$ cat config.mk
export PLATFORM = ihp-sg13g2
export DESIGN_NAME = bf_row_ctrl
export DESIGN_NICKNAME = d
export VERILOG_FILES = /design/src/rtl/bf_row_ctrl.sv
export SDC_FILE = /design/constraint.sdc
export NUM_CORES = 1
export LEC_CHECK = 0
export BUFFER_PORTS_ARGS = -buffer_cell sg13g2_buf_2
export CORE_MARGIN = 24
export CORE_UTILIZATION = 28
export DETAILED_ROUTE_END_ITERATION = 12
export SLEW_MARGIN = 5
export SYNTH_ARGS = -nofsm -noshare
export SYNTH_HDL_FRONTEND = slang
export SYNTH_SLANG_ARGS = --single-unit
$ cat constraint.sdc
create_clock -name clock -period 4.2 [get_ports clock]
set_input_delay 1.26 -clock clock [delete_from_list [all_inputs] [get_ports clock]]
set_output_delay 1.26 -clock clock [all_outputs]
set_load 0.005 [all_outputs]
$ cat src/rtl/bf_row_ctrl.sv
// bf_row_ctrl: request/clear sequencer for one 4096x1 bloom-filter row
// held in a true dual-port RAM with RD_LAT clocks of read latency.
//
// Ports
//   clock, reset      single clock; asynchronous active-high reset
//   req_valid/ready   request handshake (accepted when both are high)
//   req_op            0 = query, 1 = insert (set bit)
//   req_idx, req_tag  bit index and query tag
//   rsp_valid/hit/tag one-cycle query response, acceptance order
//   clr_start         ask for the whole row to be zeroed
//   clr_busy/done     clear pending/running, completion pulse
//   ram_*             registered RAM port A/B controls, ram_q_a read data

module bf_row_ctrl #(
  parameter int RD_LAT = 2,
  parameter int TAG_W  = 8
) (
  input  logic             clock,
  input  logic             reset,
  input  logic             req_valid,
  output logic             req_ready,
  input  logic             req_op,
  input  logic [11:0]      req_idx,
  input  logic [TAG_W-1:0] req_tag,
  output logic             rsp_valid,
  output logic             rsp_hit,
  output logic [TAG_W-1:0] rsp_tag,
  input  logic             clr_start,
  output logic             clr_busy,
  output logic             clr_done,
  output logic [11:0]      ram_address_a,
  output logic [11:0]      ram_address_b,
  output logic             ram_data_a,
  output logic             ram_data_b,
  output logic             ram_wren_a,
  output logic             ram_wren_b,
  input  logic             ram_q_a,
  input  logic             ram_q_b
);

  typedef enum logic [1:0] {
    SERVE = 2'd0,
    DRAIN = 2'd1,
    CLEAR = 2'd2
  } state_t;

  state_t r_state;
  state_t w_state_nxt;

  logic [RD_LAT:0]  r_pv;
  logic [TAG_W-1:0] r_pt [RD_LAT+1];

  // bit 11 set means the 2048-pair sweep has been fully issued
  logic [11:0] r_n;

  logic w_accept;
  logic w_query;
  logic w_pipe_empty;
  logic w_sweep_on;
  logic w_sweep_end;
  logic w_unused_q_b;

  assign w_accept     = req_valid && req_ready;
  assign w_query      = w_accept && !req_op;
  assign w_pipe_empty = (r_pv == '0);
  assign w_sweep_on   = (r_state == CLEAR) && !r_n[11];
  assign w_sweep_end  = (r_state == CLEAR) && r_n[11];
  assign w_unused_q_b = ram_q_b;

  always_ff @(posedge clock or posedge reset) begin
    if (reset) begin
      r_state <= CLEAR;
    end else begin
      r_state <= w_state_nxt;
    end
  end

  always_comb begin
    w_state_nxt = r_state;
    req_ready   = 1'b0;
    clr_busy    = 1'b1;
    unique case (r_state)
      SERVE: begin
        clr_busy  = 1'b0;
        req_ready = !clr_start;
        if (clr_start) begin
          w_state_nxt = DRAIN;
        end
      end
      DRAIN: begin
        if (w_pipe_empty) begin
          w_state_nxt = CLEAR;
        end
      end
      CLEAR: begin
        if (r_n[11]) begin
          w_state_nxt = SERVE;
        end
      end
      default: begin
        w_state_nxt = CLEAR;
      end
    endcase
  end

  // Query tracking: r_pv[i] marks a query whose read address was
  // presented i cycles ago; r_pv[RD_LAT] lines up with ram_q_a.
  always_ff @(posedge clock or posedge reset) begin
    if (reset) begin
      r_pv      <= '0;
      rsp_valid <= 1'b0;
      rsp_hit   <= 1'b0;
      rsp_tag   <= '0;
      for (int i = 0; i <= RD_LAT; i++) begin
        r_pt[i] <= '0;
      end
    end else begin
      r_pv    <= {r_pv[RD_LAT-1:0], w_query};
      r_pt[0] <= req_tag;
      for (int i = 1; i <= RD_LAT; i++) begin
        r_pt[i] <= r_pt[i-1];
      end
      rsp_valid <= r_pv[RD_LAT];
      if (r_pv[RD_LAT]) begin
        rsp_hit <= ram_q_a;
        rsp_tag <= r_pt[RD_LAT];
      end
    end
  end

  // RAM port drive. Port A address is held when idle so the RAM
  // does not see needless address toggles.
  always_ff @(posedge clock or posedge reset) begin
    if (reset) begin
      ram_address_a <= '0;
      ram_address_b <= '0;
      ram_data_a    <= 1'b0;
      ram_data_b    <= 1'b0;
      ram_wren_a    <= 1'b0;
      ram_wren_b    <= 1'b0;
      r_n           <= '0;
      clr_done      <= 1'b0;
    end else begin
      ram_wren_a    <= 1'b0;
      ram_data_a    <= 1'b0;
      ram_wren_b    <= 1'b0;
      ram_data_b    <= 1'b0;
      ram_address_b <= '0;
      clr_done      <= w_sweep_end;
      if (w_accept) begin
        ram_address_a <= req_idx;
        ram_wren_a    <= req_op;
        ram_data_a    <= req_op;
      end
      if (w_sweep_on) begin
        ram_address_a <= {r_n[10:0], 1'b0};
        ram_address_b <= {r_n[10:0], 1'b1};
        ram_wren_a    <= 1'b1;
        ram_wren_b    <= 1'b1;
        r_n           <= r_n + 12'd1;
      end
      if (w_sweep_end) begin
        r_n <= '0;
      end
    end
  end

endmodule

# Word level (Yosys, flattened, before mapping)
# Cells that the tools add are included.
[classes] mux=14 n_addsub=1 eq_ne=5 n_reduce_logical=12
[op_table] op="12-bit 2-to-1 mux" count=5
[op_table] op="12-bit by 1-bit adder with 12-bit output, second input constant" count=1
[op_table] op="2-bit 2-to-1 mux" count=3
[op_table] op="2-bit inequality test, second input constant" count=3
[op_table] op="2-bit case mux with 3 select lines" count=1
[op_table] op="1-bit 2-to-1 mux" count=5
[op_table] op="1-bit logical AND" count=4
[op_table] op="2-bit nonzero test" count=2
[op_table] op="1-bit logical NOT" count=3
[op_table] op="3-bit logical NOT" count=1
[op_table] op="3-bit AND reduction" count=1
[op_table] op="2-bit by 1-bit == test with 1-bit output, second input constant" count=1
[op_table] op="2-bit == test, second input constant" count=1
[op_table] op="2-bit logical NOT" count=1
[word_totals] out_inout_bits=41 input_bits=27 reg_bits=79

# Depth between registers and ports, before layout
# Gate-level depths: netlist (run 1).
[logic_depth] word_depth=5 ltp_mapped=6 depth_no_buf=4

# Worst setup path after synthesis (run 1)
# No wires, ideal clock.
[synth_path] path_type="input port to output port" startpoint="in clr_start" endpoint="out req_ready" t_required_ps=2940 t_arrival_ps=1319 path_stages=1 setup_slack_ps=1621 path_buffers=0 path_cell_list="nor2_1"
[synth_between] elab_chain_cells=2
[synth_rtl] element="from (decl)" line_no="28" text="input logic clr_start,"
[synth_rtl] element="1-bit logical NOT" line_no="85" text="req_ready = !clr_start;"
[synth_rtl] element="1-bit 2-to-1 mux" line_no="82" text="unique case (r_state)"
[synth_rtl] element="to (decl)" line_no="21" text="output logic req_ready,"
# Every way passes these cells.

# Final worst setup path (run 1)
# Same ends and word-level chain as after synthesis.

==> results_dict.tcl, run 1 <==
set metrics [dict create \
    coreArea_um2 18100 \
    diodes 0 \
    power.share.clock 0.316 \
    grt_pass1_wl_um 14000 \
    dieArea_um2 34300 \
    arrival_ns 1.49 \
    rr_startpoint "r_state[0]" \
    crit_path_start_kind "primary input" \
    rrSetupSlack_ns 2.73 \
    nWellTaps 0 \
    clock_latency_ns 0.33 \
    overflow 0 \
    groute.layer.metal3.usage 0.0532 \
    cts_resized 0 \
    ant_nets 0 \
    yosys_most_used_dff "dfrbpq_1" \
    fmaxAchievable_mhz 364 \
    wl_per_cell_um 29.4 \
    hp-start "r_pt[15]" \
    cts.clk_slew.worst_paths_ns 0.03 \
    firstDrtPassIters 4 \
    seq_area_frac_synth 0.726 \
    synth_seq_cells 78 \
    postCtsSetupRepairBufs 0 \
    drv_fanout 1 \
    rsz0062_at_grt "no" \
    postSynthCellCount 226 \
    p_total_mw 1.50 \
    worst_pin_slew_ns 0.227 \
    drt_wl_total_um 9490 \
    grt_util_metal4 0 \
    syn_area_um2 5260 \
    ys_warn_count 1 \
    violations "max-fanout violations" \
    syn_nets 253 \
    ctsRootBufferMaster "buf_4" \
    whs_endpoint "r_pt[7]" \
    hold_depth 0 \
    syn2layout_area_growth_pct 19.9 \
    grt_use_metal2 0.107 \
    regToRegEndpoint "ram_address_a[4]" \
    power.leakage_nw 770 \
    die_y_um 185 \
    h-tree-depth 4 \
    nets 350 \
    via_count 1881 \
    path_max_fanout 3 \
    ir_drop_mv 7.64 \
    finalHoldViolations 0 \
    synthTopCellsByArea "dfrbpq_1, mux2_1, o21ai_1, a22oi_1, nor3_1" \
    port_buffers 65 \
    drt_iter0_drc 122 \
    fillerInstances 1158 \
    p_int_mw 1.30 \
    status "complete, but fails checks" \
    period_needed_ns 2.75 \
    hold_class "reg -> reg" \
    num_rows 35 \
    ctsHoldBuffers 0 \
    power.density_nw_per_um2 237 \
    layout-drive-gt1-share 0.263 \
    tns_ns 0 \
    worst_clock_skew_ns 0.00321 \
    grt.busiest_layer "Metal2" \
    finalSetupViolCount 0 \
    antenna_found_initial 0 \
    maxCapViolCount 0 \
    combPwrFrac 0.015 \
    cts_buffer_depth 2 \
    netSwitchingFraction 0.133 \
    grt_use_total 0.0385 \
    synth_top_area_cell "dfrbpq_1" \
    syn_avg_cell_area_um2 23.3 \
    die_w_um 185 \
    worst-r2r-cell-count 8 \
    setup.worst_path.class "in -> out" \
    worstSetupEndpointType "primary output" \
    p_seq_frac 0.669 \
    start_util 0.291 \
    multiInputGateArea_um2 1200 \
    cts_tree "done" \
    fin_crit_sh 0.654 \
    cp-startpoint "clr_start" \
    cts_sinks 78 \
    post_drt_via_cell_ratio 5.82 \
    ys_types 24 \
    cts_made_buffers 17 \
    required_ns 2.94 \
    drcViolationCount 0 \
    dpl.hpwl_um 7200 \
    power.switching_mw 0.199 \
    drv_slew 0 \
    gp_congestion 0.506 \
    io_pins 68 \
    grt_max_degree 17 \
    synth_top_area_frac 0.726 \
    seq_area_um2 3820 \
    grt_pass1_vias 2051 \
    relSlewSlack 0.909 \
]
-- worst max-delay path, cell delays in order --
cell and delay [ns]:
buf_2 0.08, nor2_1 0.06, buf_2 0.09
-- synthesized netlist by cell type (2+ instances only) --
cell and n:
nand4_1 2, nand3_1 4, nor3_2 2, buf_4 2, or4_1 3, buf_2 4, or2_1 3, dfrbpq_1 78
nand2_1 13, a22oi_1 11, nor2_1 6, a21o_1 6, mux2_1 12, buf_1 6, inv_1 19, a21oi_1 8
nor3_1 12, and2_1 9, o21ai_1 21
-- power groups by stage --
stage / sequential [mW] / clock (mW) / combinational, mW
floorplan: 1.01 / 0 / 0.00845
global placement: 1.01 / 0 / 0.0224
detailed placement: 1.01 / 0 / 0.0229
CTS: 1.00 / 0.483 / 0.0231
global route: 1.00 / 0.511 / 0.0248
finish: 1.00 / 0.472 / 0.0225
-- routing by layer --
metal,routed length [um],up-vias,part of all wire
Metal4,36,2,0.0038
Metal1,-,1028,-
Metal2,5880,837,0.62
Metal3,3560,14,0.38
Metal5,8,-,0.00084
-- through the flow --
stage | area [um2] | worst slack (ns) | hold WS [ns] | utilization | instances
after floorplan | 5260 | 1.38 | 0.184 | - | 226
after global placement | 5910 | 1.45 | 0.184 | 0.327 | 304
after detailed placement | 5910 | 1.46 | 0.184 | 0.327 | 304
after CTS | 6310 | 1.46 | 0.193 | 0.349 | 323
after global routing | 6310 | 1.43 | 0.194 | 0.349 | 323
final | 6310 | 1.45 | 0.192 | 0.349 | 323
-- sequential cells by signal, summed over array words and instances, names as in the netlist --
| register | count |
|---|---|
| r_pt | 24 |
| r_n | 12 |
| ram_address_a | 12 |
| ram_address_b | 12 |
| rsp_tag | 8 |
| r_pv | 3 |
| r_state | 2 |
| clr_done | 1 |
| ram_data_a | 1 |
| ram_wren_a | 1 |
| rsp_hit | 1 |
| rsp_valid | 1 |
-- how the worst max path moves through the flow --
| stage | end | slack, ns | cells past startpoint |
|---|---|---|---|
| global route | req_ready | 1.43 | 3 |
| CTS | req_ready | 1.46 | 3 |
| finish | req_ready | 1.45 | 3 |
| floorplan | clr_done | 1.38 | 1 |
| global placement | req_ready | 1.45 | 3 |
| detailed placement | req_ready | 1.46 | 3 |
-- area by class of cell --
cell class                 count  share of cell area
tie                            1             0.00115
timing repair buffer          91               0.123
multi-input combinational    115               0.190
clock buffer                  17              0.0621
clock inverter                 2             0.00172
sequential                    78               0.605
inverter                      19              0.0164
-- cell usage in the layout (no fill, tap or decap), drive strengths merged --
master  count
or2         3
inv        21
nor3       14
o21ai      21
nor2        6
mux2       12
nand3       4
nand2      13
a22oi      11
nand2b      2
nand4       2
and2        9
a21o        6
buf       108
or4         3
a21oi       8
nor2b       1
tielo       1
dfrbpq     78
-- cell families (layout without fill, tap and decap cells) --
family | count (synthesis) | after routing | synth area share
other cells | 1 | 1 | 0.00138
simple gates | 57 | 57 | 0.0993
compound gates | 46 | 46 | 0.0871
mux | 12 | 12 | 0.0414
buf+inv | 32 | 129 | 0.0448
flops | 78 | 78 | 0.726
No activity file was read; power rests on OpenSTA's default activity.
==> run 2, diff against run 1 <==
==> constraint.sdc (replaced) <==
create_clock -name clock -period 2.47 [get_ports clock]
set_input_delay 0.741 -clock clock [delete_from_list [all_inputs] [get_ports clock]]
set_output_delay 0.741 -clock clock [all_outputs]
set_load 0.005 [all_outputs]
==> run 2 against run 1 <==
The run still ends with max-fanout violations unresolved. Via count is 0.80% higher. Routed wire length is 3.1% lower. First-iteration DRC count is 41% lower. Combinational power is 73% higher. Highest routed layer is now Metal4.
==> results_dict.tcl, run 2 (synthesized netlist as in run 1, its figures left out) <==
set metrics [dict create \
    finalSetupViolCount 0 \
    drt_wl_total_um 9190 \
    dpl.hpwl_um 7190 \
    cts.clk_slew.worst_paths_ns 0.03 \
    wl_per_cell_um 28.4 \
    io_pins 68 \
    die_y_um 185 \
    status "complete, but fails checks" \
    relSlewSlack 0.900 \
    via_count 1896 \
    power.share.clock 0.313 \
    nets 351 \
    maxCapViolCount 0 \
    worst_clock_skew_ns 0.00251 \
    nWellTaps 0 \
    gp_congestion 0.507 \
    arrival_ns 0.97 \
    fmaxAchievable_mhz 585 \
    cts_resized 0 \
    worst_pin_slew_ns 0.251 \
    hold_class "reg -> reg" \
    cts_tree "done" \
    path_delay_family "buffers and inverters" \
    ctsHoldBuffers 0 \
    grt_pass1_wl_um 13800 \
    crit_path_start_kind "primary input" \
    worst-r2r-cell-count 6 \
    fin_crit_sh 0.692 \
    hold_ws_ns 0.191 \
    worstSetupEndpointType "primary output" \
    overflow 0 \
    dieArea_um2 34300 \
    layout-drive-gt1-share 0.262 \
    required_ns 1.73 \
    p_seq_frac 0.671 \
    port_buffers 65 \
    post_drt_via_cell_ratio 5.85 \
    largest_register_ffs 24 \
    path_buf_inv 2 \
    rsz0062_at_grt "no" \
    p_total_mw 2.53 \
    drv_fanout 1 \
    hold_depth 0 \
    netSwitchingFraction 0.130 \
    finalHoldViolations 0 \
    h-tree-depth 4 \
    firstDrtPassIters 4 \
    grt_use_total 0.0375 \
    violations "max-fanout violations" \
    final_common_cell "dfrbpq_1" \
    grt_max_degree 17 \
    power.leakage_nw 770 \
    power.switching_mw 0.330 \
    ant_nets 0 \
    cts_sinks 78 \
    drt_iter0_drc 72 \
    coreArea_um2 18100 \
    critPathMaxStageDelay_ns 0.09 \
    p_int_mw 2.20 \
    cp.depth 3 \
    start_util 0.291 \
    regMostFlops "r_pt" \
    syn2layout_area_growth_pct 20.1 \
    final_cell_mix "dfrbpq_1, buf_2, buf_1" \
    crit_top_cell "buf_2" \
    crit_path_top_delay_cell "buf_2" \
    path_max_fanout 3 \
    clock_latency_ns 0.33 \
    combPwrFrac 0.015 \
    ir_drop_mv 4.67 \
    setup.worst_path.class "in -> out" \
    die_w_um 185 \
    diodes 0 \
    cts_buffer_depth 2 \
    antenna_found_initial 0 \
    cts_made_buffers 17 \
    postCtsSetupRepairBufs 0 \
    ctsRootBufferMaster "buf_4" \
    tns_ns 0 \
    num_rows 35 \
    crit_chain "buf_2 > nor2_1 > buf_2" \
    fillerInstances 1146 \
    drv_slew 0 \
    period_needed_ns 1.71 \
    power.density_nw_per_um2 401 \
    drcViolationCount 0 \
    grt_pass1_vias 1973 \
]
[run 2: stage by stage]
step / utilization / setup WS [ns] / instance area [um2] / instances
finish: 0.349 / 0.761 / 6320 / 324
global route: 0.349 / 0.726 / 6320 / 324
CTS: 0.349 / 0.758 / 6320 / 324
detailed placement: 0.327 / 0.758 / 5920 / 305
global placement: 0.327 / 0.756 / 5920 / 305
floorplan: - / 0.167 / 5260 / 226
[run 2: worst paths after layout]
kind                             from  slack (ns)                to
hold / removal               r_pt[15]        0.19           r_pt[7]
hold reg to reg              r_pt[15]        0.19           r_pt[7]
min in group asynchronous       reset        0.75          r_pt[23]
max in group asynchronous       reset        1.22  ram_address_b[7]
setup / recovery            clr_start        0.76         req_ready
setup reg to reg           r_state[0]        1.21  ram_address_a[1]
[run 2: final cells by class]
class | instances | area (um2) | area share
inverter | 19 | 103 | 0.0164
clock buffer | 17 | 392 | 0.0620
multi-input combinational | 115 | 1200 | 0.190
sequential | 78 | 3820 | 0.605
timing repair buffer | 92 | 786 | 0.124
clock inverter | 2 | 10.9 | 0.00172
tie | 1 | 7.26 | 0.00115
[run 2: power groups by stage]
stage / Clock [mW] / Sequential [mW] / Combinational (mW)
finish: 0.794 / 1.70 / 0.0390
global route: 0.863 / 1.70 / 0.0434
CTS: 0.816 / 1.70 / 0.0401
detailed placement: 0 / 1.72 / 0.0400
global placement: 0 / 1.72 / 0.0392
floorplan: 0 / 1.72 / 0.0144
[run 2: routing by layer]
| layer | vias to the layer above | wire (um) | share of wire | track usage |
|---|---|---|---|---|
| Metal1 | 1019 | - | - | - |
| Metal2 | 852 | 5520 | 0.60 | 0.104 |
| Metal3 | 25 | 3590 | 0.39 | 0.0521 |
| Metal4 | 0 | 87 | 0.0095 | 0 |
| Metal5 | - | 0 | 0 | 0 |
==> run 3, diff against run 2 <==
==> constraint.sdc (replaced) <==
create_clock -name clock -period 1.4 [get_ports clock]
set_input_delay 0.42 -clock clock [delete_from_list [all_inputs] [get_ports clock]]
set_output_delay 0.42 -clock clock [all_outputs]
set_load 0.005 [all_outputs]
==> run 3 against run 2 <==
The run still ends with max-fanout violations unresolved. Worst hold slack worse by 0.014 ns. Non-clock buffer count is 1 higher. Worst setup slack worse by 0.62 ns. Global-route usage is 0.12 points higher. Clock-buffer cell count stayed put. Sequential share of layout area is 0.57 points lower. Via count is 1.3% higher. Critical path depth stayed put. Clock power is 78% higher. Combinational power is 83% higher. Routed wire length is 0.73% higher. Largest power group unchanged.
==> results_dict.tcl, run 3 (synthesized netlist as in run 1, its figures left out) <==
set metrics [dict create \
    status "complete, but fails checks" \
    violations "max-fanout violations" \
    cp.depth 3 \
    p_seq_frac 0.669 \
    worstSetupEndpointType "primary output" \
    ir_drop_mv 3.77 \
    wl_metal4_um 198 \
    hold_class "in -> reg" \
    start_util 0.291 \
    crit_path_start_kind "flip-flop" \
    grt_max_degree 17 \
    die_w_um 185 \
    drv_slew 0 \
    fmaxAchievable_mhz 796 \
    regMostFlops "r_pt" \
    cts.clk_slew.worst_paths_ns 0.03 \
    cts_sinks 78 \
    required_ns 0.98 \
    power.density_nw_per_um2 703 \
    critPathMaxStageDelay_ns 0.21 \
    port_buffers 65 \
    rsz0062_at_grt "no" \
    coreArea_um2 18100 \
    antenna_found_initial 0 \
    cp-startpoint "r_state[0]" \
    dpl.hpwl_um 7040 \
    nets 352 \
    critPathCapture "req_ready" \
    power.switching_mw 0.596 \
    dp.cells 306 \
    final_cells 325 \
    cts_resized 0 \
    rr_startpoint "r_n[1]" \
    grt_pass1_vias 2042 \
    netSwitchingFraction 0.133 \
    finalHoldViolations 0 \
    cts_tree "done" \
    p_int_mw 3.89 \
    ant_nets 0 \
    firstDrtPassIters 4 \
    cts_buffer_depth 2 \
    rrSetupSlack_ns 0.24 \
    relSlewSlack 0.908 \
    worst_clock_skew_ns 0.00157 \
    via_count 1921 \
    drcViolationCount 0 \
    period_needed_ns 1.26 \
    crit_chain "nand2b_2 > nor2_1 > buf_2" \
    path_buf_inv 1 \
    layout-drive-gt1-share 0.292 \
    path_max_fanout 5 \
    regToRegEndpoint "r_n[6]" \
    wl_per_cell_um 28.5 \
    maxCapViolCount 0 \
    diodes 0 \
    final_cell_mix "dfrbpq_1, buf_2, o21ai_1" \
    postCtsSetupRepairBufs 0 \
    largest_register_ffs 24 \
    drt-metal2-wl_um 5510 \
    worst-r2r-cell-count 5 \
    hold_depth 1 \
    fillerInstances 1141 \
    metal3WireLength_um 3550 \
    ctsRootBufferMaster "buf_4" \
    clock_latency_ns 0.33 \
    drv_fanout 1 \
    power.leakage_nw 770 \
    combPwrFrac 0.016 \
    path_delay_family "simple AND/OR/NAND/NOR gates" \
    grt_use_total 0.0387 \
    crit_path_top_delay_cell "dfrbpq_1" \
    worst_pin_slew_ns 0.230 \
    p_total_mw 4.49 \
    syn2layout_area_growth_pct 21.2 \
    dieArea_um2 34300 \
    setup.worst_path.class "reg -> out" \
    cts_made_buffers 17 \
    grt_pass1_wl_um 14300 \
    h-tree-depth 4 \
    tns_ns 0 \
    power.share.clock 0.315 \
    ctsHoldBuffers 0 \
    num_rows 35 \
    arrival_ns 0.84 \
    io_pins 68 \
    overflow 0 \
    nWellTaps 0 \
    final_common_cell "dfrbpq_1" \
    fin_crit_sh 0.898 \
    drt_iter0_drc 86 \
    post_drt_via_cell_ratio 5.91 \
    die_y_um 185 \
    finalSetupViolCount 0 \
    gp_congestion 0.517 \
    drt_wl_total_um 9260 \
]
## run 3: cell count changes in the layout (fill, tap and decap cells not counted)
cell	previous run	this run
inv_1	21	20
buf_8	16	18
buf_4	1	2
inv_2	0	1
buf_1	27	19
buf_2	65	71
## run 3: per-stage QoR
step	hold WS, ns	instance area (um2)	utilization	worst slack [ns]
2_1_floorplan	0.184	5270	-	0.0936
3_3_place_gp	0.185	5980	0.330	0.207
3_5_place_dp	0.184	5980	0.330	0.193
4_1_cts	0.157	6380	0.352	0.124
5_1_grt	0.143	6380	0.352	0.0692
6_report	0.177	6380	0.352	0.143
## run 3: final cells by class
cell class | count | area, um2 | share of cell area
clock inverter | 2 | 10.9 | 0.00171
inverter | 19 | 105 | 0.0165
sequential | 78 | 3820 | 0.599
multi-input combinational | 115 | 1200 | 0.188
timing repair buffer | 93 | 844 | 0.132
clock buffer | 17 | 392 | 0.0614
tie | 1 | 7.26 | 0.00114
## run 3: per-layer routing
| metal | share of wire | up-vias | track usage |
|---|---|---|---|
| Metal1 | - | 1023 | - |
| Metal2 | 0.59 | 860 | 0.108 |
| Metal3 | 0.38 | 38 | 0.0531 |
| Metal4 | 0.021 | 0 | 0 |
| Metal5 | 0 | - | 0 |
## run 3: power groups by stage
stage	Clock (mW)	Combinational (mW)	Sequential, mW
3_3_place_gp	0	0.0715	3.03
4_1_cts	1.45	0.0734	3.00
5_1_grt	1.55	0.0798	3.00
6_report	1.41	0.0712	3.00
2_1_floorplan	0	0.0254	3.03
3_5_place_dp	0	0.0730	3.03
## run 3: how the worst min path moves through the flow
| stage | startpoint | to | slack, ns |
|---|---|---|---|
| after global placement | r_pt[12] | r_pt[4] | 0.18 |
| after floorplan | r_pt[8] | r_pt[0] | 0.18 |
| after detailed placement | r_pt[8] | r_pt[0] | 0.18 |
| final | req_tag[1] | r_pt[17] | 0.18 |
| after CTS | req_tag[4] | r_pt[20] | 0.16 |
| after global routing | req_tag[1] | r_pt[17] | 0.14 |
